This run uses the IHP SG13G2 PDK with a modified .lib file. The gates' delay, capacitance and power values were changed, so the results differ from those of the original IHP SG13G2. The other PDK files (.lef, .gds, wire RC) are unchanged.

<file path="config.mk">
export PLATFORM = ihp-sg13g2
export DESIGN_NAME = pixel_stream_ctl
export DESIGN_NICKNAME = d
export VERILOG_FILES = /design/src/rtl/pixel_stream_ctl.sv
export SDC_FILE = /design/constraint.sdc
export NUM_CORES = 1
export LEC_CHECK = 0
export ABC_AREA = 0
export BUFFER_PORTS_ARGS = -buffer_cell sg13g2_buf_4
export CORE_MARGIN = 24
export CORE_UTILIZATION = 55
export CTS_CLUSTER_DIAMETER = 40
export CTS_CLUSTER_SIZE = 7
export DETAILED_ROUTE_END_ITERATION = 10
export LIB_FILES = /design/modified/sg13g2_stdcell_typ_1p20V_25C.lib
export PLACE_DENSITY = 0.8
export RECOVER_POWER = 25
export SYNTH_ARGS = -nofsm -noshare
export SYNTH_HDL_FRONTEND = slang
export SYNTH_SLANG_ARGS = --single-unit
export TNS_END_PERCENT = 30
</file>
<file path="constraint.sdc">
create_clock -name clk_i -period 3.8 [get_ports clk_i]
set_input_delay 1.14 -clock clk_i [delete_from_list [all_inputs] [get_ports clk_i]]
set_output_delay 1.14 -clock clk_i [all_outputs]
set_load 0.1 [all_outputs]
</file>
<file path="src/rtl/pixel_stream_ctl.sv">
// pixel_stream_ctl: streams frame-RAM pixel words MSB-first to a serial bit encoder (valid/ready).
// Optional feature macro PIXEL_BRT_EN adds a registered per-byte brightness scaler ahead of the shifter.
module pixel_stream_ctl #(
   parameter int ADDR_W     = 8,
   parameter int RST_CYCLES = 4000
) (
   input  logic              clk_i,
   input  logic              rst_i,
   input  logic              start_i,
   input  logic [ADDR_W-1:0] cfg_led_num_i,
   input  logic              cfg_mode_i,
   input  logic [7:0]        cfg_brt_i,
   output logic [ADDR_W-1:0] ram_rd_addr_o,
   input  logic [31:0]       ram_rd_data_i,
   output logic              bit_vld_o,
   output logic              bit_data_o,
   input  logic              bit_rdy_i,
   output logic              busy_o,
   output logic              frame_done_o
);

   localparam int CNT_W = $clog2(RST_CYCLES + 1);

   typedef enum logic [2:0] {
      ST_IDLE  = 3'd0,
      ST_FETCH = 3'd1,
      ST_LOAD  = 3'd2,
      ST_SHIFT = 3'd3,
      ST_LATCH = 3'd4
   } state_t;

   state_t            state_q, state_d;
   logic [ADDR_W-1:0] led_num_q, led_num_d;
   logic [ADDR_W-1:0] addr_q, addr_d;
   logic [ADDR_W-1:0] pix_q, pix_d;
   logic              mode_q, mode_d;
   logic              iss_q, iss_d;
   logic              rd_vld_q, rd_vld_d;
   logic [31:0]       shift_q, shift_d;
   logic [31:0]       buf_q, buf_d;
   logic [4:0]        bit_cnt_q, bit_cnt_d;
   logic              vld_q, vld_d;
   logic              busy_q, busy_d;
   logic              done_q, done_d;
   logic              pend_q, pend_d;
   logic [CNT_W-1:0]  lat_q, lat_d;

   logic [31:0]       word_s;
   logic              word_vld_s;
   logic              xfer_s;
   logic              last_bit_s;
   logic [ADDR_W:0]   nxt_addr_s;

   // 24-bit words are left-justified so the serial bit is always shift_q[31]
   function automatic logic [31:0] align_word(input logic [31:0] w, input logic m);
      return m ? w : {w[23:0], 8'h00};
   endfunction

`ifdef PIXEL_BRT_EN
   logic [7:0]  brt_q, brt_d;
   logic [31:0] scl_q, scl_d;
   logic        scl_vld_q, scl_vld_d;

   function automatic logic [7:0] scale_byte(input logic [7:0] b, input logic [7:0] s);
      logic [15:0] p;
      p = {8'h00, b} * ({8'h00, s} + 16'd1);
      return 8'(p >> 8);
   endfunction

   always_comb begin
      scl_d     = {scale_byte(ram_rd_data_i[31:24], brt_q), scale_byte(ram_rd_data_i[23:16], brt_q),
                   scale_byte(ram_rd_data_i[15:8], brt_q),  scale_byte(ram_rd_data_i[7:0], brt_q)};
      scl_vld_d = rd_vld_q;
   end

   always_ff @(posedge clk_i or posedge rst_i) begin
      if (rst_i) begin
         scl_q     <= 32'h0000_0000;
         scl_vld_q <= 1'b0;
         brt_q     <= 8'h00;
      end else begin
         scl_q     <= scl_d;
         scl_vld_q <= scl_vld_d;
         brt_q     <= brt_d;
      end
   end

   assign word_s     = scl_q;
   assign word_vld_s = scl_vld_q;
`else
   logic unused_s;
   assign unused_s   = ^cfg_brt_i;
   assign word_s     = ram_rd_data_i;
   assign word_vld_s = rd_vld_q;
`endif

   assign xfer_s     = vld_q & bit_rdy_i;
   assign last_bit_s = (bit_cnt_q == (mode_q ? 5'd31 : 5'd23));
   assign nxt_addr_s = {1'b0, pix_q} + (ADDR_W + 1)'(2);

   always_comb begin
      state_d   = state_q;
      led_num_d = led_num_q;
      mode_d    = mode_q;
      addr_d    = addr_q;
      pix_d     = pix_q;
      iss_d     = 1'b0;
      rd_vld_d  = iss_q;
      shift_d   = shift_q;
      bit_cnt_d = bit_cnt_q;
      vld_d     = vld_q;
      busy_d    = busy_q;
      done_d    = 1'b0;
      lat_d     = lat_q;
      pend_d    = pend_q | (start_i & (state_q != ST_IDLE));
`ifdef PIXEL_BRT_EN
      brt_d     = brt_q;
`endif
      // Prefetched word lands in the buffer; LOAD consumes its word directly
      if (word_vld_s && (state_q != ST_LOAD)) begin
         buf_d = word_s;
      end else begin
         buf_d = buf_q;
      end

      case (state_q)
         ST_IDLE: begin
            if (start_i || pend_q) begin
               state_d   = ST_FETCH;
               led_num_d = cfg_led_num_i;
               mode_d    = cfg_mode_i;
`ifdef PIXEL_BRT_EN
               brt_d     = cfg_brt_i;
`endif
               addr_d    = '0;
               pix_d     = '0;
               iss_d     = 1'b1;
               busy_d    = 1'b1;
               pend_d    = 1'b0;
            end else begin
               state_d = ST_IDLE;
            end
         end
         ST_FETCH: begin
            state_d = ST_LOAD;
         end
         ST_LOAD: begin
            if (word_vld_s) begin
               shift_d   = align_word(word_s, mode_q);
               bit_cnt_d = 5'd0;
               vld_d     = 1'b1;
               state_d   = ST_SHIFT;
               if (led_num_q != '0) begin
                  addr_d = ADDR_W'(1);
                  iss_d  = 1'b1;
               end else begin
                  addr_d = addr_q;
               end
            end else begin
               state_d = ST_LOAD;
            end
         end
         ST_SHIFT: begin
            if (xfer_s && last_bit_s) begin
               if (pix_q == led_num_q) begin
                  vld_d   = 1'b0;
                  lat_d   = '0;
                  state_d = ST_LATCH;
               end else begin
                  shift_d   = align_word(buf_q, mode_q);
                  bit_cnt_d = 5'd0;
                  pix_d     = pix_q + ADDR_W'(1);
                  if (nxt_addr_s <= {1'b0, led_num_q}) begin
                     addr_d = nxt_addr_s[ADDR_W-1:0];
                     iss_d  = 1'b1;
                  end else begin
                     addr_d = addr_q;
                  end
               end
            end else if (xfer_s) begin
               shift_d   = {shift_q[30:0], 1'b0};
               bit_cnt_d = bit_cnt_q + 5'd1;
            end else begin
               shift_d = shift_q;
            end
         end
         ST_LATCH: begin
            if (lat_q == CNT_W'(RST_CYCLES - 1)) begin
               done_d  = 1'b1;
               busy_d  = pend_q | start_i;
               state_d = ST_IDLE;
            end else begin
               lat_d = lat_q + CNT_W'(1);
            end
         end
         default: begin
            state_d = ST_IDLE;
            vld_d   = 1'b0;
            busy_d  = 1'b0;
         end
      endcase
   end

   always_ff @(posedge clk_i or posedge rst_i) begin
      if (rst_i) begin
         state_q   <= ST_IDLE;
         led_num_q <= '0;
         mode_q    <= 1'b0;
         addr_q    <= '0;
         pix_q     <= '0;
         iss_q     <= 1'b0;
         rd_vld_q  <= 1'b0;
         shift_q   <= 32'h0000_0000;
         buf_q     <= 32'h0000_0000;
         bit_cnt_q <= 5'd0;
         vld_q     <= 1'b0;
         busy_q    <= 1'b0;
         done_q    <= 1'b0;
         pend_q    <= 1'b0;
         lat_q     <= '0;
      end else begin
         state_q   <= state_d;
         led_num_q <= led_num_d;
         mode_q    <= mode_d;
         addr_q    <= addr_d;
         pix_q     <= pix_d;
         iss_q     <= iss_d;
         rd_vld_q  <= rd_vld_d;
         shift_q   <= shift_d;
         buf_q     <= buf_d;
         bit_cnt_q <= bit_cnt_d;
         vld_q     <= vld_d;
         busy_q    <= busy_d;
         done_q    <= done_d;
         pend_q    <= pend_d;
         lat_q     <= lat_d;
      end
   end

   assign ram_rd_addr_o = addr_q;
   assign bit_vld_o     = vld_q;
   assign bit_data_o    = shift_q[31];
   assign busy_o        = busy_q;
   assign frame_done_o  = done_q;

endmodule

</file>
<file path="ihp-sg13g2_excerpts/config.mk">
# Excerpt of ihp-sg13g2/config.mk
# The design's config.mk overrides what is set with ?=.
export DONT_USE_CELLS += \
sg13g2_lgcp_1 \
sg13g2_sighold \
sg13g2_slgcp_1 \
sg13g2_dfrbp_2
export CORE_MARGIN ?= 17.5
export PLACE_DENSITY ?= 0.65
export MIN_ROUTING_LAYER    ?= Metal2
export MAX_ROUTING_LAYER    ?= Metal5
</file>
<file path="ihp-sg13g2_excerpts/tech.lef">
# Excerpt of ihp-sg13g2/lef/sg13g2_tech.lef
LAYER Metal1
  TYPE ROUTING ;
  DIRECTION HORIZONTAL ;
  PITCH 0.42 ;
  WIDTH 0.16 ;
END Metal1
LAYER Metal2
  TYPE ROUTING ;
  DIRECTION VERTICAL ;
  PITCH 0.48 ;
  WIDTH 0.20 ;
END Metal2
LAYER Metal3
  TYPE ROUTING ;
  DIRECTION HORIZONTAL ;
  PITCH 0.42 ;
  WIDTH 0.20 ;
END Metal3
LAYER Metal4
  TYPE ROUTING ;
  DIRECTION VERTICAL ;
  PITCH 0.48 ;
  WIDTH 0.20 ;
END Metal4
LAYER Metal5
  TYPE ROUTING ;
  DIRECTION HORIZONTAL ;
  PITCH 0.42 ;
  WIDTH 0.20 ;
END Metal5
# Excerpt of ihp-sg13g2/lef/sg13g2_stdcell.lef
SITE CoreSite
  CLASS CORE ;
  SIZE 0.48 BY 3.78 ;
END CoreSite
</file>
<file path="ihp-sg13g2_excerpts/setRC.tcl">
# Excerpt of ihp-sg13g2/setRC.tcl
# Resistance in kohm and capacitance in pF, per um of wire. Final timing uses extracted values instead.
set_layer_rc -layer Metal2 -resistance 2.53519E-03 -capacitance 1.69121E-04
set_layer_rc -layer Metal3 -resistance 1.54329E-03 -capacitance 1.82832E-04
set_layer_rc -layer Metal4 -resistance 6.31424E-04 -capacitance 1.66454E-04
set_layer_rc -layer Metal5 -resistance 6.84051E-04 -capacitance 8.57431E-05
set_wire_rc -signal -resistance 2.07259E-03 -capacitance 1.73072E-04
set_wire_rc -clock -resistance 2.48603E-03 -capacitance 1.44812E-04
</file>
<file path="ihp-sg13g2_excerpts/modified/cells.lib">
/* Modified .lib (not the original IHP SG13G2 values) */
/* Excerpt of the modified library that the flow read. It holds, for a selection of cell families,
   the type with the most instances after synthesis of the first run. It also covers part of the
   worst setup path after layout of the first run. Some of that path's arcs have their delay table,
   with only the index points near the path's slews and loads. Of an arc's conditions, only those
   that set its delay on the path are kept. The other tables are samples, cut to their first index
   points. Everything else is left out. */
/* /design/modified/sg13g2_stdcell_typ_1p20V_25C.lib (modified) */
library (sg13g2_stdcell_typ_1p20V_25C) {
  delay_model : table_lookup;
  capacitive_load_unit (1,pf);
  leakage_power_unit : "1pW";
  time_unit : "1ns";
  voltage_unit : "1V";
  nom_voltage : 1.2;
  power_lut_template (POWER_7x7ds1) {
    variable_1 : input_transition_time;
    variable_2 : total_output_net_capacitance;
  }
  lu_table_template (TIMING_DELAY_7x7ds1) {
    variable_1 : input_net_transition;
    variable_2 : total_output_net_capacitance;
  }
  power_lut_template (passive_POWER_7x1ds1) {
    variable_1 : input_transition_time;
  }
  cell (sg13g2_a22oi_1) {
    area : 10.8486;
    cell_leakage_power : 112.481;
    pin (Y) {
      direction : "output";
      function : "!((A1*A2)+(B1*B2))";
      timing () {
        related_pin : "B1";
        timing_sense : negative_unate;
        timing_type : combinational;
        when : "(A1 * !A2)";
        cell_fall (TIMING_DELAY_7x7ds1) {
          index_1 ("0.0186, 0.0966");
          index_2 ("0.001, 0.0234");
          values ( \
            "0.0365392, 0.123246", \
            "0.0605187, 0.157891" \
          );
        }
      }
    }
    pin (A1) {
      direction : "input";
      capacitance : 0.00356915;
      rise_capacitance : 0.00354266;
      fall_capacitance : 0.00359565;
    }
    pin (A2) {
      direction : "input";
      capacitance : 0.00356004;
      rise_capacitance : 0.00361912;
      fall_capacitance : 0.00350098;
    }
    pin (B1) {
      direction : "input";
      capacitance : 0.00349355;
      rise_capacitance : 0.00365131;
      fall_capacitance : 0.0033358;
    }
    pin (B2) {
      direction : "input";
      capacitance : 0.0034677;
      rise_capacitance : 0.00354061;
      fall_capacitance : 0.0033948;
    }
  }
  cell (sg13g2_and2_1) {
    area : 9.072;
    cell_leakage_power : 132.106;
    pin (X) {
      direction : "output";
      function : "(A*B)";
      timing () {
        related_pin : "A";
        timing_sense : positive_unate;
        timing_type : combinational;
        cell_rise (TIMING_DELAY_7x7ds1) {
          index_1 ("0.0186, 0.0966");
          index_2 ("0.001, 0.0234, 0.039");
          values ( \
            "0.0682864, 0.139134, 0.184149", \
            "0.101442, 0.173292, 0.218228" \
          );
        }
      }
    }
    pin (A) {
      direction : "input";
      capacitance : 0.00333075;
      rise_capacitance : 0.00333312;
      fall_capacitance : 0.00332837;
    }
    pin (B) {
      direction : "input";
      capacitance : 0.00332232;
      rise_capacitance : 0.00339224;
      fall_capacitance : 0.00325239;
    }
  }
  cell (sg13g2_buf_1) {
    area : 7.2576;
    cell_leakage_power : 92.6663;
    pin (X) {
      direction : "output";
      function : "A";
    }
    pin (A) {
      direction : "input";
      capacitance : 0.00199178;
      rise_capacitance : 0.0020176;
      fall_capacitance : 0.00196596;
    }
  }
  cell (sg13g2_buf_4) {
    area : 14.5152;
    pin (X) {
      direction : "output";
      function : "A";
      timing () {
        related_pin : "A";
        timing_sense : positive_unate;
        timing_type : combinational;
        cell_rise (TIMING_DELAY_7x7ds1) {
          index_1 ("0.0186, 0.0966");
          index_2 ("0.001, 0.0936");
          values ( \
            "0.0517298, 0.106925", \
            "0.0821703, 0.138228" \
          );
        }
      }
    }
    pin (A) {
      direction : "input";
      capacitance : 0.00325789;
      rise_capacitance : 0.0033961;
      fall_capacitance : 0.0031197;
    }
  }
  cell (sg13g2_dfrbpq_1) {
    area : 48.9888;
    cell_leakage_power : 816.826;
    pin (Q) {
      direction : "output";
      function : "IQ";
      timing () {
        related_pin : "CLK";
        timing_sense : non_unate;
        timing_type : rising_edge;
        cell_rise (TIMING_DELAY_7x7ds1) {
          index_1 ("0.0186, 0.0966, 0.174");
          index_2 ("0.001, 0.0234, 0.039");
          values ( \
            "0.187574, 0.265867, 0.317846", \
            "0.23266, 0.311642, 0.363761", \
            "0.263462, 0.3423, 0.394405" \
          );
        }
      }
    }
    pin (CLK) {
      direction : "input";
      capacitance : 0.00238192;
      rise_capacitance : 0.00255364;
      fall_capacitance : 0.00218159;
      internal_power () {
        rise_power (passive_POWER_7x1ds1) {
          index_1 ("0.0186, 0.0966");
          values ( \
            "0.0122619, 0.0118332" \
          );
        }
      }
    }
    pin (D) {
      direction : "input";
      capacitance : 0.00122087;
      rise_capacitance : 0.0012122;
      fall_capacitance : 0.00122956;
    }
    pin (RESET_B) {
      direction : "input";
      capacitance : 0.00437453;
      rise_capacitance : 0.00438307;
      fall_capacitance : 0.00436741;
    }
    ff (IQ,IQN) {
      clear : "RESET_B'";
      clocked_on : "CLK";
      next_state : "D";
    }
  }
  cell (sg13g2_inv_1) {
    area : 5.4432;
    cell_leakage_power : 83.1642;
    pin (Y) {
      direction : "output";
      function : "!(A)";
      timing () {
        related_pin : "A";
        timing_sense : negative_unate;
        timing_type : combinational;
        cell_rise (TIMING_DELAY_7x7ds1) {
          index_1 ("0.0966, 0.174");
          index_2 ("0.001, 0.0234, 0.039");
          values ( \
            "0.0294767, 0.0942605, 0.127533", \
            "0.0365999, 0.119162, 0.156315" \
          );
        }
      }
    }
    pin (A) {
      direction : "input";
      capacitance : 0.0030395;
      rise_capacitance : 0.00309435;
      fall_capacitance : 0.00298465;
    }
  }
  cell (sg13g2_mux2_1) {
    area : 18.144;
    cell_leakage_power : 332.558;
    pin (X) {
      direction : "output";
      function : "(!S*A0)+(S*A1)";
      timing () {
        related_pin : "A0";
        timing_sense : positive_unate;
        timing_type : combinational;
        cell_rise (TIMING_DELAY_7x7ds1) {
          index_1 ("0.0186, 0.0966");
          index_2 ("0.001, 0.0234, 0.039");
          values ( \
            "0.0738744, 0.139909, 0.181417", \
            "0.107082, 0.173428, 0.215026" \
          );
        }
      }
      internal_power () {
        related_pin : "S";
        rise_power (POWER_7x7ds1) {
          index_1 ("0.0186, 0.0966, 0.174");
          index_2 ("0.001, 0.0234");
          values ( \
            "0.00953061, 0.00993024", \
            "0.0094347, 0.00981407", \
            "0.00940194, 0.00970697" \
          );
        }
      }
    }
    pin (A0) {
      direction : "input";
      capacitance : 0.00261372;
      rise_capacitance : 0.00265363;
      fall_capacitance : 0.0025738;
    }
    pin (A1) {
      direction : "input";
      capacitance : 0.00271153;
      rise_capacitance : 0.00275129;
      fall_capacitance : 0.00267178;
    }
    pin (S) {
      direction : "input";
      capacitance : 0.00474729;
      rise_capacitance : 0.00479079;
      fall_capacitance : 0.00470379;
    }
  }
  cell (sg13g2_nand2_1) {
    area : 7.2576;
    cell_leakage_power : 105.619;
    pin (Y) {
      direction : "output";
      function : "!(A*B)";
    }
    pin (A) {
      direction : "input";
      capacitance : 0.00268391;
      rise_capacitance : 0.00272271;
      fall_capacitance : 0.00264512;
    }
    pin (B) {
      direction : "input";
      capacitance : 0.00276965;
      rise_capacitance : 0.00287931;
      fall_capacitance : 0.00265999;
    }
  }
  cell (sg13g2_nand3_1) {
    area : 9.072;
    pin (Y) {
      direction : "output";
      function : "!(A*B*C)";
      timing () {
        related_pin : "B";
        timing_sense : negative_unate;
        timing_type : combinational;
        cell_fall (TIMING_DELAY_7x7ds1) {
          index_1 ("0.0186, 0.0966");
          index_2 ("0.001, 0.0234");
          values ( \
            "0.0629115, 0.222599", \
            "0.0935751, 0.263217" \
          );
        }
      }
    }
    pin (A) {
      direction : "input";
      capacitance : 0.00267819;
      rise_capacitance : 0.00271164;
      fall_capacitance : 0.00264473;
    }
    pin (B) {
      direction : "input";
      capacitance : 0.00279883;
      rise_capacitance : 0.00289687;
      fall_capacitance : 0.00270079;
    }
    pin (C) {
      direction : "input";
      capacitance : 0.00277063;
      rise_capacitance : 0.00288323;
      fall_capacitance : 0.00265802;
    }
  }
  cell (sg13g2_nor2_1) {
    area : 7.2576;
    cell_leakage_power : 98.679;
    pin (Y) {
      direction : "output";
      function : "!(A+B)";
    }
    pin (A) {
      direction : "input";
      capacitance : 0.00294946;
      rise_capacitance : 0.00292181;
      fall_capacitance : 0.0029771;
    }
    pin (B) {
      direction : "input";
      capacitance : 0.00283149;
      rise_capacitance : 0.00290299;
      fall_capacitance : 0.00275998;
    }
  }
  cell (sg13g2_nor3_2) {
    area : 16.3296;
    pin (Y) {
      direction : "output";
      function : "!(A+B+C)";
      timing () {
        related_pin : "A";
        timing_sense : negative_unate;
        timing_type : combinational;
        cell_rise (TIMING_DELAY_7x7ds1) {
          index_1 ("0.0186, 0.0966");
          index_2 ("0.001, 0.0468");
          values ( \
            "0.0572527, 0.225101", \
            "0.0778101, 0.247534" \
          );
        }
      }
    }
    pin (A) {
      direction : "input";
      capacitance : 0.0055869;
      rise_capacitance : 0.00552309;
      fall_capacitance : 0.00565071;
    }
    pin (B) {
      direction : "input";
      capacitance : 0.00557925;
      rise_capacitance : 0.00557765;
      fall_capacitance : 0.00558084;
    }
    pin (C) {
      direction : "input";
      capacitance : 0.00540469;
      rise_capacitance : 0.00557086;
      fall_capacitance : 0.00523852;
    }
  }
  cell (sg13g2_o21ai_1) {
    area : 9.072;
    cell_leakage_power : 144.37;
    pin (Y) {
      direction : "output";
      function : "!((A1+A2)*B1)";
      timing () {
        related_pin : "A1";
        timing_sense : negative_unate;
        timing_type : combinational;
        cell_rise (TIMING_DELAY_7x7ds1) {
          index_1 ("0.0186, 0.0966, 0.174");
          index_2 ("0.001, 0.0234, 0.039");
          values ( \
            "0.0601573, 0.201264, 0.297886", \
            "0.0858135, 0.230429, 0.327305", \
            "0.102496, 0.255389, 0.352619" \
          );
        }
      }
      internal_power () {
        related_pin : "B1";
        rise_power (POWER_7x7ds1) {
          index_1 ("0.0186, 0.0966, 0.174");
          index_2 ("0.001, 0.0234");
          values ( \
            "0.00134639, 0.00175468", \
            "0.00122446, 0.00156704", \
            "0.00134234, 0.00145203" \
          );
        }
      }
    }
    pin (A1) {
      direction : "input";
      capacitance : 0.00293325;
      rise_capacitance : 0.00301384;
      fall_capacitance : 0.00285266;
    }
    pin (A2) {
      direction : "input";
      capacitance : 0.00290632;
      rise_capacitance : 0.00306896;
      fall_capacitance : 0.00274368;
    }
    pin (B1) {
      direction : "input";
      capacitance : 0.00279238;
      rise_capacitance : 0.00287067;
      fall_capacitance : 0.00271409;
    }
  }
  cell (sg13g2_or2_1) {
    area : 9.072;
    pin (X) {
      direction : "output";
      function : "(A+B)";
      timing () {
        related_pin : "A";
        timing_sense : positive_unate;
        timing_type : combinational;
        cell_rise (TIMING_DELAY_7x7ds1) {
          index_1 ("0.0966, 0.174");
          index_2 ("0.001, 0.0234, 0.039, 0.0648");
          values ( \
            "0.115978, 0.198435, 0.252357, 0.341171", \
            "0.145696, 0.229231, 0.283103, 0.371835" \
          );
        }
      }
    }
    pin (A) {
      direction : "input";
      capacitance : 0.00283906;
      rise_capacitance : 0.00282819;
      fall_capacitance : 0.00284992;
    }
    pin (B) {
      direction : "input";
      capacitance : 0.00264169;
      rise_capacitance : 0.0027013;
      fall_capacitance : 0.00258206;
    }
  }
  cell (sg13g2_or3_1) {
    area : 12.7008;
    cell_leakage_power : 130.458;
    pin (X) {
      direction : "output";
      function : "(A+B+C)";
    }
    pin (A) {
      direction : "input";
      capacitance : 0.00298336;
      rise_capacitance : 0.00299553;
      fall_capacitance : 0.00297121;
    }
    pin (B) {
      direction : "input";
      capacitance : 0.00290677;
      rise_capacitance : 0.00294904;
      fall_capacitance : 0.00286451;
    }
    pin (C) {
      direction : "input";
      capacitance : 0.00276354;
      rise_capacitance : 0.0028743;
      fall_capacitance : 0.0026528;
    }
  }
  cell (sg13g2_xnor2_1) {
    area : 14.5152;
    cell_leakage_power : 204.505;
    pin (Y) {
      direction : "output";
      function : "!(A^B)";
      timing () {
        related_pin : "A";
        timing_sense : non_unate;
        timing_type : combinational;
        cell_rise (TIMING_DELAY_7x7ds1) {
          index_1 ("0.0186, 0.0966");
          index_2 ("0.001, 0.0234, 0.039");
          values ( \
            "0.0451488, 0.154724, 0.229368", \
            "0.0680084, 0.181424, 0.25637" \
          );
        }
      }
    }
    pin (A) {
      direction : "input";
      capacitance : 0.00590288;
      rise_capacitance : 0.00593773;
      fall_capacitance : 0.00586803;
    }
    pin (B) {
      direction : "input";
      capacitance : 0.00534273;
      rise_capacitance : 0.00536509;
      fall_capacitance : 0.00532036;
    }
  }
}
</file>
The following results are with the modified .lib, not the original.
* After elaboration in Yosys (flattened, before gate mapping)
Cells that the tools add are included.
Word-level totals: register bits 115, input bits 53, word-level logic and storage cells 116
Operators by class: add/sub/neg operators 4, $lt $le $gt $ge 1, equal/unequal tests 19, multiplexer cells 51, bitwise gates (word level) 6, reductions and logical operators 20
Operators by type and width (number):
- 32-bit 2-to-1 mux | 6
- 8-bit 2-to-1 mux | 8
- 32-bit case mux with 2 select lines | 1
- 12-bit 2-to-1 mux | 3
- 12-bit case mux with 2 select lines | 1
- 8-bit case mux with 3 select lines | 1
- 5-bit 2-to-1 mux | 4
- 2-bit != test (second input constant) | 9
- 1-bit 2-to-1 mux | 17
- 8-bit case mux with 2 select lines | 1
- 4-bit AND reduction | 4
- 3-bit case mux with 5 select lines | 1
- 12-bit by 1-bit adder with 12-bit output (second input constant) | 1
- 12-bit == test (second input constant) | 1
- 5-bit case mux with 2 select lines | 1
- 8-bit by 2-bit adder with 9-bit output (second input constant) | 1
- 9-bit by 8-bit <= comparator with 1-bit output | 1
- 3-bit 2-to-1 mux | 3
- 1-bit case mux with 3 select lines | 3
- 8-bit by 1-bit adder with 8-bit output (second input constant) | 1
- 8-bit == test | 1
- 8-bit nonzero test | 1
- 7-bit AND reduction | 1
- 3-bit by 2-bit == test with 1-bit output (second input constant) | 2
- other kinds (18) | 28

* Depth between registers and ports, before layout
Gate-level depths: netlist of the first run.
depth after elaboration 6, depth in mapped cells 12

* Least setup slack after synthesis of the first run
No wires, ideal clock.
path type in2reg, from in bit_rdy_i, to reg shift_q[17], setup time 0.145 ns, data arrival time 2.180 ns, data required time 3.655 ns, slack 1.475 ns, cell stages on the path 9, cell sequence nand3_1 > or4_1 > buf_4 > nor3_2 > or2_1 > buf_2 > buf_8 > buf_8 > mux2_1
Between the ends: word-level cells in the longest chain between the ends 4, elaborated cells on any way between the ends 7
RTL lines:
- from (decl) | RTL line 17 | input logic bit_rdy_i,
- 1-bit AND (*) | RTL line 97 | assign xfer_s = vld_q & bit_rdy_i;
- 1-bit logical AND | RTL line 164 | if (xfer_s && last_bit_s) begin
- 3-bit != test (no source line) / 32-bit 2-to-1 mux (equally long branches)
- 4-bit AND reduction (no source line) / 32-bit case mux with 2 select lines (equally long branches)
- to (signal assigned) | RTL line 229 | shift_q <= shift_d;
- to (decl) | RTL line 39 | logic [31:0] shift_q, shift_d;
Mark *: on every way between the ends. The rest lies on a longest branch, timed or not. A chain may end at the register's enable or synchronous reset.

* Worst setup path after layout of the first run
from in bit_rdy_i, to reg bit_cnt_q[4]
Between the ends: word-level cells in the longest chain between the ends 4, elaborated cells on any way between the ends 7
RTL lines:
- 1-bit AND (*) | RTL line 97
- 1-bit logical AND | RTL line 164
- 3-bit != test (no source line) / 5-bit 2-to-1 mux (equally long branches)
- 4-bit AND reduction (no source line) / 5-bit case mux with 2 select lines (equally long branches)
- to (signal assigned) | RTL line 231 | bit_cnt_q <= bit_cnt_d;
- to (decl) | RTL line 41 | logic [4:0] bit_cnt_q, bit_cnt_d;
Marks and branches as above.

* The excerpt's cells in the synthesized netlist of the first run
Cells by type:
- dfrbpq_1 | number 115, area of all instances 5633.7 µm²
- mux2_1 | number 84, area of all instances 1524.1 µm²
- o21ai_1 | number 58, area of all instances 526.2 µm²
- a22oi_1 | number 44, area of all instances 477.3 µm²
- nor2_1 | number 42, area of all instances 304.8 µm²
- buf_1 | number 39, area of all instances 283.0 µm²
- and2_1 | number 36, area of all instances 326.6 µm²
- nand2_1 | number 33, area of all instances 239.5 µm²
- inv_1 | number 29, area of all instances 157.9 µm²
- xnor2_1 | number 20, area of all instances 290.3 µm²
- nand3_1 | number 14, area of all instances 127.0 µm²
- buf_4 | number 8, area of all instances 116.1 µm²
- or3_1 | number 6, area of all instances 76.2 µm²
- or2_1 | number 5, area of all instances 45.4 µm²
- nor3_2 | number 2, area of all instances 32.7 µm²
- types not in the excerpt (18) | number 160, area of all instances 1823.5 µm²
- all cells | number 695, area of all instances 11984.3 µm²

* Cell delays on the worst setup path of the routed design of the first run
Extracted parasitics: loads include the wires, and delays are computed at the effective capacitance, not at the whole load.
Launch: path type in2reg, arrival at the input port 1.1400 ns
Arcs:
- buf_4 | arc A->X, transitions rise->rise, input wire delay 0.0001 ns, input slew 0.0001 ns, fanout 2, load 0.0144 pF, cell delay 0.0524 ns, arrival at the output 1.1924 ns
- nand3_1 | arc B->Y, transitions rise->fall, input wire delay 0.0004 ns, input slew 0.0222 ns, fanout 3, load 0.0144 pF, cell delay 0.1601 ns, arrival at the output 1.3529 ns
- or4_1 | arc C->X, transitions fall->fall, input wire delay 0.0001 ns, input slew 0.1790 ns, fanout 2, load 0.0121 pF, cell delay 0.3199 ns, arrival at the output 1.6730 ns
- nor3_2 | arc A->Y, transitions fall->rise, input wire delay 0.0002 ns, input slew 0.0905 ns, fanout 3, load 0.0203 pF, cell delay 0.1476 ns, arrival at the output 1.8207 ns
- or2_1 | arc A->X, transitions rise->rise, input wire delay 0.0004 ns, input slew 0.1464 ns, fanout 8, load 0.0362 pF, cell delay 0.2622 ns, arrival at the output 2.0833 ns
- buf_1 | arc A->X, transitions rise->rise, input wire delay 0.0004 ns, input slew 0.1892 ns, fanout 8, load 0.0385 pF, cell delay 0.1573 ns, arrival at the output 2.2409 ns
- buf_1 | arc A->X, transitions rise->rise, input wire delay 0.0003 ns, input slew 0.1188 ns, fanout 8, load 0.0407 pF, cell delay 0.1485 ns, arrival at the output 2.3898 ns
- a21o_1 | arc B1->X, transitions rise->rise, input wire delay 0.0002 ns, input slew 0.1250 ns, fanout 1, load 0.0062 pF, cell delay 0.1028 ns, arrival at the output 2.4928 ns
- a22oi_1 | arc B1->Y, transitions rise->fall, input wire delay 0.0001 ns, input slew 0.0432 ns, fanout 1, load 0.0060 pF, cell delay 0.0640 ns, arrival at the output 2.5569 ns
- inv_1 | arc A->Y, transitions fall->rise, input wire delay 0.0000 ns, input slew 0.1109 ns, fanout 1, load 0.0036 pF, cell delay 0.0388 ns, arrival at the output 2.5958 ns
At the end point: data arrival time 2.5958 ns, data required time 3.8986 ns, slack 1.3028 ns

The following results are with the modified .lib, not the original.
==> out/metrics.cfg, run 1 <==
[clock_tree]
ctsHtreeMaxLevel=5
cts_tree=done
clock_sinks=115
root_buffer=buf_8
cts_buffers=49
cts.clk_slew.worst_paths_ns=0.02
clockBufferDepth=3
postCtsHoldBufs=0
post_cts_resized=0
clock_latency_ns=0.24
post-cts-setup-buffer-count=0

[grt]
grt_pass1_wl_um=38400
grt.total_usage_pct=8.45
grt_max_degree=17
grt_pass1_vias=5705
antenna_found_initial=0
gr-total-overflow=0

[synth]
synth_ff_type=dfrbpq_1
synth.distinct_cells=33
synth_area_per_cell_sq_um=17.2
synth_comb_area_leader=simple AND/OR/NAND/NOR gates
yosysTopAreaCell=dfrbpq_1
synth_mux_area_share_pct=12.7
yosysSeqAreaShare_pct=47.0
synthCells=695
yosysWarnings=1
synth-xor-area-share_pct=3.63
synth-seq-cells=115
synth.area.top_cells=dfrbpq_1 47%, mux2_1 13%, o21ai_1 4.4%, a22oi_1 4.0%, a21oi_1 2.7%
synth_fp_nets=748
yosysTopAreaCellShare_pct=47.0
synth_compound_area_share_pct=14.1
synthSimpleGateAreaFrac_pct=16.1
syn_area_sq_mm=0.0120

[cells_and_area]
n_antenna_cell=0
finalNonFillerCells=828
multi_input_area_sq_mm=0.00559
drive_gt1_share_pct=14.9
nets=870
final_common_cell=dfrbpq_1
area_growth_pct=19.9
seqCellArea_sq_mm=0.00563
fillers=925
most-common-layout-cells=115 x dfrbpq_1, 84 x mux2_1, 77 x buf_1

[die]
core_sq_mm=0.0212
die_h_um=196
die_area_sq_mm=0.0383
start_util_pct=56.6
num_tap_cells=0
die_w_um=196
pin_count=65
num_rows=38

[power]
powerDensity_mw_per_mm2=243
peakVddDrop_mv=4.28
clockPowerShare_pct=43.3
p_int_mw=2.94
p_comb_share_pct=4.0
switchingPower_uw=551
power.share.sequential_pct=52.7
leakage_nw=643
netSwitchingFraction_pct=15.8

[worst_setup_path]
cp_max_fo=8
reg2reg_depth=9
path_delay_family=simple AND/OR/NAND/NOR gates
crit_top_cell=buf_1
endpoint_kind=flip-flop
reg2reg_from=state_q[1]
crit_path_max_incr_delay_ns=0.32
rrSetupSlack_ns=1.64
setup.worst_path.class=input pin to flip-flop
path_cells=buf_4 -> nand3_1 -> or4_1 -> nor3_2 -> or2_1 -> buf_1 -> buf_1 -> a21o_1 -> a22oi_1 -> inv_1
required_ns=3.90
r2r-end=bit_cnt_q[4]
slowest_stage=or4_1
cp_num_buf_inv=4
worstSetupStartpointType=input pin
cp.arrival_ns=2.60

[timing]
drv_fanout=1
timing_hold_violations_final=0
finalMaxSlewViolations=0
fmax_ghz=0.400
setup_violations=0
fin_crit_sh_pct=65.7
rsz0062_at_grt=false
min_period_ns=2.50
fin_tns_setup_ns=0
worstMarginPinSlew_ns=0.603
clock_skew_ns=0.00639
slew_headroom_pct=75.9

[hold_path]
min_to=rd_vld_q
min_from=iss_q
hold_class=flip-flop to flip-flop
holdPathStages=0

[routing]
antenna_left=0
first_iter_violations=513
first_pass_iters=5
wl_metal4_um=1320
vias=5732
wirelength_um=24300
routedLengthmetal2_um=12900
wl_metal3_um=10100
drc=0
routed_via_density=6.92
wl_per_cell_um=29.4

[flow_run]
max-cap-violations=0

[place]
dp_cells=766
dpl.hpwl_um=17600
gp_congestion=0.508
io_buffers=56

[outcome]
status=finished, violations left
violations=fanout limit

-- synth_stat cells (6+ instances only) --
master and instances:
dfrbpq_1 115, nand2_1 33, xor2_1 10, nand3_1 14
a21oi_1 36, buf_2 10, nand4_1 9, a221oi_1 15
a22oi_1 44, a21o_1 8, xnor2_1 20, and2_1 36
o21ai_1 58, nor2_1 42, nand2b_1 15, mux2_1 84
nor3_1 17, or3_1 6, and3_1 9, buf_1 39
buf_4 8, inv_1 29
-- through the flow --
stage / cell area, sq um / worst slack (ns) / hold slack [ns] / utilization, % / power (mW)
5_1_grt: 14400 / 1.18 / 0.236 / 67.9 / 3.58
6_report: 14400 / 1.30 / 0.228 / 67.9 / 3.49
4_1_cts: 14400 / 1.33 / 0.234 / 67.9 / 3.49
3_3_place_gp: 12700 / 1.14 / 0.224 / 60.2 / 1.98
3_5_place_dp: 12700 / 1.08 / 0.226 / 60.2 / 1.98
2_1_floorplan: 12000 / 1.09 / 0.221 / - / 1.93
-- cell families after synthesis --
logic type                Yosys count
AOI/OAI and AO/OA                 164
DFF                               115
muxes                              84
buffers and inverters              91
xor gates and xnor gates           30
and+or+nand+nor                   211
-- layout make-up --
cell class / instances / area share, %
clock buffer: 62 / 11.3
inverter: 29 / 1.10
multi-input combinational: 489 / 38.9
sequential: 115 / 39.2
timing repair buffer: 133 / 9.54
-- how the worst max path moves through the flow --
stage	from	endpoint	slack, ns	cells past startpoint
after floorplan	rst_i	bit_cnt_q[0]	1.09	1
after global placement	bit_rdy_i	shift_q[7]	1.14	10
after detailed placement	bit_rdy_i	bit_cnt_q[4]	1.08	10
after CTS	bit_rdy_i	bit_cnt_q[4]	1.33	10
after global routing	bit_rdy_i	bit_cnt_q[4]	1.18	10
final	bit_rdy_i	bit_cnt_q[4]	1.30	10
-- power by group through the flow --
stage	Sequential [mW]	Combinational, mW	Clock [mW]
after global placement	1.85	0.133	0
after CTS	1.84	0.139	1.52
after global routing	1.84	0.154	1.58
final	1.84	0.141	1.51
after detailed placement	1.85	0.137	0
after floorplan	1.84	0.0908	0
-- registers in the layout, summed over array words and instances, names as in the netlist, 3 cells and up --
register       flops
buf_q             32
ram_rd_addr_o      8
shift_q           32
led_num_q          8
lat_q             12
bit_cnt_q          5
pix_q              8
state_q            3
-- per-layer routing --
| layer | vias up | GRT usage, % | part of all wire [%] |
|---|---|---|---|
| Metal5 | - | 0 | 0 |
| Metal4 | 0 | 0.160 | 5.4 |
| Metal3 | 247 | 12.5 | 41 |
| Metal2 | 2670 | 22.3 | 53 |
| Metal1 | 2815 | - | - |
-- worst reg2reg max path: stages, from the launching register on --
cell and delay [ns]:
dfrbpq_1 0.32, nand3b_1 0.39, or4_1 0.38, nor3_2 0.15
or2_1 0.26, buf_1 0.16, buf_1 0.15, a21o_1 0.10
a22oi_1 0.06, inv_1 0.04
Power figures use the tool's default switching activity.
==> run 2: changes to the inputs <==
--- a/config.mk
+++ b/config.mk
@@ -5,7 +5,7 @@
 export SDC_FILE = /design/constraint.sdc
 export NUM_CORES = 1
 export LEC_CHECK = 0
-export ABC_AREA = 0
+export ABC_AREA = 1
 export BUFFER_PORTS_ARGS = -buffer_cell sg13g2_buf_4
 export CORE_MARGIN = 24
 export CORE_UTILIZATION = 55
@@ -13,7 +13,7 @@
 export CTS_CLUSTER_SIZE = 7
 export DETAILED_ROUTE_END_ITERATION = 10
 export LIB_FILES = /design/modified/sg13g2_stdcell_typ_1p20V_25C.lib
-export PLACE_DENSITY = 0.8
+export PLACE_DENSITY = 0.81
 export RECOVER_POWER = 25
 export SYNTH_ARGS = -nofsm -noshare
 export SYNTH_HDL_FRONTEND = slang
==> constraint.sdc (replaced) <==
create_clock -name clk_i -period 2.6 [get_ports clk_i]
set_input_delay 0.78 -clock clk_i [delete_from_list [all_inputs] [get_ports clk_i]]
set_output_delay 0.78 -clock clk_i [all_outputs]
set_load 0.1 [all_outputs]
The following results are with the modified .lib, not the original.
==> out/metrics.cfg, run 2 <==
[timing]
min_period_ns=1.90
fin_crit_sh_pct=73.0
worstMarginPinSlew_ns=0.236  ; -0.367 ns
fmax_ghz=0.527
finalMaxSlewViolations=0  ; unchanged
fin_tns_setup_ns=0  ; unchanged
clock_skew_ns=0.00805  ; +0.00166 ns
setup_violations=0  ; unchanged
timing_hold_violations_final=0  ; unchanged
slew_headroom_pct=90.6  ; +15 points
rsz0062_at_grt=false
drv_fanout=1  ; unchanged

[clock_tree]
root_buffer=buf_8
ctsHtreeMaxLevel=5  ; unchanged
post-cts-setup-buffer-count=0  ; unchanged
clock_sinks=115  ; unchanged
clock_latency_ns=0.25  ; about the same
postCtsHoldBufs=0  ; unchanged
post_cts_resized=0  ; unchanged
cts_tree=done
cts_buffers=49  ; unchanged
cts.clk_slew.worst_paths_ns=0.02  ; about the same
clockBufferDepth=3  ; unchanged

[worst_setup_path]
rrSetupSlack_ns=0.88  ; -0.76 ns
cp_max_fo=8  ; unchanged
r2r-end=ram_rd_addr_o[6]
worstSetupStartpointType=input pin
crit_start=bit_rdy_i
cp.arrival_ns=2.00  ; -0.60 ns
reg2reg_depth=20  ; +11
required_ns=2.70  ; -1.20 ns
endpoint_kind=flip-flop
cp-endpoint=lat_q[8]
reg2reg_from=pix_q[1]
setup.worst_path.class=input pin to flip-flop

[cells_and_area]
area_growth_pct=20.3
final_common_cell=nor2_1
postLayoutCoreUtil_pct=67.7  ; -0.25 points
most-common-layout-cells=183 x nor2_1, 133 x inv_1, 115 x a21oi_1, 115 x dfrbpq_1, 71 x buf_1
n_antenna_cell=0  ; unchanged
nets=1014  ; +17%
reg.largest.list=buf_q (32), shift_q (32), lat_q (12)
drive_gt1_share_pct=16.2  ; +1.3 points

[die]
start_util_pct=56.2  ; -0.40 points
core_sq_mm=0.0210  ; -0.65%
num_rows=38  ; unchanged
die_w_um=195  ; -0.51%
pin_count=65  ; unchanged
num_tap_cells=0  ; unchanged
die_h_um=195  ; -0.51%
die_area_sq_mm=0.0379  ; -1.0%

[outcome]
status=finished, violations left
violations=fanout limit

[power]
switchingPower_mw=1.01  ; +83%
powerDensity_mw_per_mm2=388  ; +60%
power.share.sequential_pct=51.9  ; -0.8 points
total_power_mw=5.52  ; +58%
netSwitchingFraction_pct=18.3  ; +2.5 points
clockPowerShare_pct=39.7  ; -3.6 points
p_comb_share_pct=8.3  ; +4.3 points
peakVddDrop_mv=4.46  ; +4.2%
p_int_mw=4.51  ; +53%
leakage_nw=617  ; -4.0%

[grt]
grt_max_degree=17  ; unchanged
grt_pass1_wl_um=35500  ; -7.5%
grt.total_usage_pct=7.89  ; -0.57 points
antenna_found_initial=0  ; unchanged
gr-total-overflow=0  ; unchanged
grt_pass1_vias=5644  ; -1.1%

[synth]
synth-seq-cells=115  ; unchanged
synth.distinct_cells=32  ; -3.0%
yosysSeqAreaShare_pct=47.6  ; +0.64 points
syn_area_sq_mm=0.0118  ; -1.3%
yosysWarnings=1  ; unchanged
synth_ff_type=dfrbpq_1
synthCells=827  ; +19%
yosysTopAreaCell=dfrbpq_1
synth.area.top_cells=dfrbpq_1 48%, nor2_1 11%, a21oi_1 8.8%, inv_1 6.1%, nor2b_1 3.4%
yosysMostFrequentCell=nor2_1
ys_top_cells_by_count=183 x nor2_1, 133 x inv_1, 115 x a21oi_1, 115 x dfrbpq_1, 44 x nor2b_1
synth_fp_nets=880  ; +18%
yosysTopAreaCellShare_pct=47.6  ; +0.64 points
synth_area_per_cell_sq_um=14.3  ; -17%

[routing]
first_iter_violations=345  ; -33%
wirelength_um=22100  ; -9.0%
antenna_left=0  ; unchanged
wl_per_cell_um=22.8  ; -23%
routed_via_density=5.90  ; -15%
vias=5737  ; +0.087%
first_pass_iters=4  ; -1
drc=0  ; unchanged

[place]
gp_congestion=0.492  ; -3.1%
dpl.hpwl_um=16100  ; -8.6%
io_buffers=56  ; unchanged

[flow_run]
max-cap-violations=0  ; unchanged

[hold_path]
min_from=iss_q
hold_class=flip-flop to flip-flop

==> run 2: layout make-up <==
cell class	instances	area, sq um
multi-input cells	529	4860
clock buffers	62	1620
flip-flops and latches	115	5630
fillers	995	6800
repair buffers	127	1330
inverters	139	782
==> run 2: how the worst min path moves through the flow <==
stage,to,cells after the start
global route,rd_vld_q,0
detailed placement,rd_vld_q,0
global placement,rd_vld_q,0
floorplan,rd_vld_q,0
CTS,rd_vld_q,0
finish,rd_vld_q,0
==> run 2: power by group through the flow <==
stage	Combinational (mW)	Sequential, mW	Clock, mW
global placement	0.439	2.88	0
detailed placement	0.453	2.88	0
global route	0.513	2.88	2.31
finish	0.460	2.87	2.19
floorplan	0.294	2.93	0
CTS	0.461	2.87	2.21
==> run 2: cells by family (layout without fill, tap and decap cells) <==
kind of cell    after synthesis  count (layout)  synth area share [%]
compound gates              169             169                  13.4
xor+xnor                     14              14                  1.72
buf+inv                     183             328                  11.2
simple gates                333             333                  24.0
mux                          13              13                  1.99
flops                       115             115                  47.6
==> run 2: metal layers <==
| metal | wire length, um | vias to the layer above | GRT usage (%) |
|---|---|---|---|
| Metal5 | 4 | - | 0 |
| Metal4 | 833 | 2 | 0.310 |
| Metal3 | 9310 | 156 | 11.8 |
| Metal2 | 12000 | 2560 | 20.4 |
| Metal1 | - | 3019 | - |
==> run 2: worst max-delay path, stage by stage <==
cell,delay [ns]
buf_4,0.05
nor2b_1,0.12
nand2_1,0.09
nor3_2,0.07
nor2b_2,0.16
inv_2,0.05
nor2_2,0.06
buf_1,0.14
nor2_2,0.07
buf_1,0.11
nor3_1,0.12
nor2_1,0.04
nor2_1,0.04
nand2b_1,0.07
inv_1,0.02
==> run 2: stage by stage <==
step	std cells	setup WS, ns	cell area [sq um]	hold slack (ns)
floorplan	827	0.252	11800	0.221
global placement	910	0.501	12600	0.232
detailed placement	910	0.487	12600	0.227
CTS	972	0.715	14200	0.245
global route	972	0.540	14200	0.250
finish	972	0.702	14200	0.246
==> run 3: changes to the inputs <==
--- a/config.mk
+++ b/config.mk
@@ -8,12 +8,12 @@
 export ABC_AREA = 1
 export BUFFER_PORTS_ARGS = -buffer_cell sg13g2_buf_4
 export CORE_MARGIN = 24
-export CORE_UTILIZATION = 55
+export CORE_UTILIZATION = 54
 export CTS_CLUSTER_DIAMETER = 40
 export CTS_CLUSTER_SIZE = 7
 export DETAILED_ROUTE_END_ITERATION = 10
 export LIB_FILES = /design/modified/sg13g2_stdcell_typ_1p20V_25C.lib
-export PLACE_DENSITY = 0.81
+export PLACE_DENSITY = 0.82
 export RECOVER_POWER = 25
 export SYNTH_ARGS = -nofsm -noshare
 export SYNTH_HDL_FRONTEND = slang
==> constraint.sdc (replaced) <==
create_clock -name clk_i -period 1.65 [get_ports clk_i]
set_input_delay 0.495 -clock clk_i [delete_from_list [all_inputs] [get_ports clk_i]]
set_output_delay 0.495 -clock clk_i [all_outputs]
set_load 0.1 [all_outputs]
The following results are with the modified .lib, not the original.
==> out/metrics.cfg, run 3 (same netlist as run 2, synthesis figures left out) <==
[routing]
antenna_left=0  ; unchanged
wl_metal3_um=9500  ; +2.0%
routed_via_density=5.85  ; -0.85%
routedLengthmetal2_um=11900  ; -0.18%
first_pass_iters=5  ; +1
wirelength_um=22400  ; +1.4%
drc=0  ; unchanged
first_iter_violations=407  ; +18%
vias=5788  ; +0.89%
wl_metal4_um=955  ; +15%
wl_per_cell_um=22.7  ; -0.37%

[die]
die_w_um=196  ; +0.69%
num_tap_cells=0  ; unchanged
die_h_um=196  ; +0.69%
start_util_pct=55.7  ; -0.55 points
num_rows=38  ; unchanged
die_area_sq_mm=0.0384  ; +1.4%
pin_count=65  ; unchanged
core_sq_mm=0.0212  ; +0.98%

[worst_setup_path]
endpoint_kind=flip-flop
reg2reg_depth=20  ; unchanged
cp.arrival_ns=1.64  ; -0.36 ns
required_ns=1.76  ; -0.94 ns
rrSetupSlack_ns=0.12  ; -0.76 ns
cp_max_fo=6  ; -2
crit_start=pix_q[1]
r2r-end=ram_rd_addr_o[3]
setup.worst_path.class=flip-flop to flip-flop
worstSetupStartpointType=flip-flop
reg2reg_from=pix_q[1]

[timing]
fin_crit_sh_pct=92.9
clock_skew_ns=0.0135  ; +0.00546 ns
fin_ws_ns=0.118  ; -0.584 ns
drv_fanout=1  ; unchanged
worstMarginPinSlew_ns=0.263  ; +0.0275 ns
fin_tns_setup_ns=0  ; unchanged
fmax_ghz=0.653
min_period_ns=1.53
slew_headroom_pct=89.5  ; -1.1 points
finalMaxSlewViolations=0  ; unchanged
rsz0062_at_grt=false
setup_violations=0  ; unchanged
timing_hold_violations_final=0  ; unchanged

[clock_tree]
cts_buffers=49  ; unchanged
root_buffer=buf_8
cts.clk_slew.worst_paths_ns=0.02  ; about the same
cts_tree=done
ctsHtreeMaxLevel=5  ; unchanged
clockBufferDepth=3  ; unchanged
clock_latency_ns=0.25  ; about the same
clock_sinks=115  ; unchanged

[place]
gp_congestion=0.497  ; +1.1%
post_dp_cell_area_sq_mm=0.0128  ; +1.4%
dp_cells=924  ; +1.5%
pre_cts_slack_ns=0.0594  ; -0.427 ns
io_buffers=56  ; unchanged
dpl.hpwl_um=16100  ; -0.25%

[power]
powerDensity_mw_per_mm2=604  ; +56%
peakVddDrop_mv=7.28  ; +63%
leakage_nw=632  ; +2.4%

[grt]
grt_max_degree=17  ; unchanged
gr-total-overflow=0  ; unchanged
antenna_found_initial=0  ; unchanged
grt.total_usage_pct=7.95  ; +0.064 points
grt_pass1_vias=5772  ; +2.3%
grt_pass1_wl_um=36100  ; +1.7%

[flow_run]
max-cap-violations=0  ; unchanged

[cells_and_area]
finalNonFillerCells=989  ; +1.7%
design_area_sq_mm=0.0144  ; +1.4%
area_growth_pct=22.0
most-common-layout-cells=182 x nor2_1, 133 x inv_1, 115 x a21oi_1, 115 x dfrbpq_1, 79 x buf_1
drive_gt1_share_pct=17.2  ; +1.0 points
fillers=973  ; -2.2%
final_common_cell=nor2_1
n_antenna_cell=0  ; unchanged
nets=1031  ; +1.7%
reg.largest.list=buf_q (32), shift_q (32), lat_q (12)

[hold_path]
hold_class=flip-flop to flip-flop
holdPathStages=0  ; unchanged
min_to=rd_vld_q
min_from=iss_q

[outcome]
violations=fanout limit
status=finished, violations left

## run 3: cell types whose count changed in the layout (fill, tap and decap cells not counted), moves of 2 or more
| cell | change |
|---|---|
| buf_1 | +8 |
| buf_2 | +5 |
| buf_4 | +2 |
| buf_8 | +3 |
## run 3: metal layers
layer	vias up	share of wire [%]	global-route usage (%)
Metal5	-	0.085	0
Metal4	4	4.3	0.114
Metal3	161	42	12.2
Metal2	2561	53	20.4
Metal1	3062	-	-
## run 3: worst max path at each step
stage | endpoint | slack [ns] | cells after the start
after floorplan | shift_q[0] | 0.12 | 14
after global placement | shift_q[1] | 0.09 | 12
after detailed placement | lat_q[8] | 0.06 | 13
after CTS | ram_rd_addr_o[3] | 0.08 | 20
after global routing | ram_rd_addr_o[6] | 0.01 | 18
final | ram_rd_addr_o[3] | 0.12 | 20
## run 3: power by group
group,internal (mW),total (mW),switching [mW]
Clock,2.43,3.46,1.02
Sequential,4.41,4.51,0.100
Combinational,0.284,0.755,0.471
Total,7.13,8.72,1.59
## run 3: worst max-delay path, cell delays in order (launching register included)
cell	delay [ns]
dfrbpq_1	0.30
nand2_2	0.13
nor2_2	0.09
inv_2	0.03
nor2_2	0.07
nand2_2	0.09
inv_2	0.04
nor2_2	0.04
inv_1	0.04
nor2_1	0.03
inv_1	0.02
nor2b_1	0.07
nor2b_1	0.03
nor2b_1	0.08
nor2b_2	0.04
nor2b_2	0.09
buf_8	0.08
inv_8	0.02
nor2_2	0.03
nor2_1	0.03
inv_1	0.02
## run 3: area by class of cell
type | count | area [sq um] | area share (%)
multi-input combinational | 529 | 4880 | 33.8
inverter | 139 | 782 | 5.42
clock buffer | 62 | 1620 | 11.2
sequential | 115 | 5630 | 39.0
timing repair buffer | 144 | 1520 | 10.5
## run 3: stage by stage
step / hold slack [ns] / power [mW] / util [%]
2_1_floorplan: 0.221 / 5.07 / -
3_3_place_gp: 0.224 / 5.24 / 60.2
3_5_place_dp: 0.226 / 5.27 / 60.2
4_1_cts: 0.224 / 8.75 / 67.9
5_1_grt: 0.238 / 9.00 / 68.0
6_report: 0.230 / 8.72 / 68.0
## run 3: timing repair
item	CTS	global route
endpoints found under the hold margin	0	0
hold buffers	0	0
setup endpoints to repair	0	23
resized for setup	0	2
setup buffers	0	3
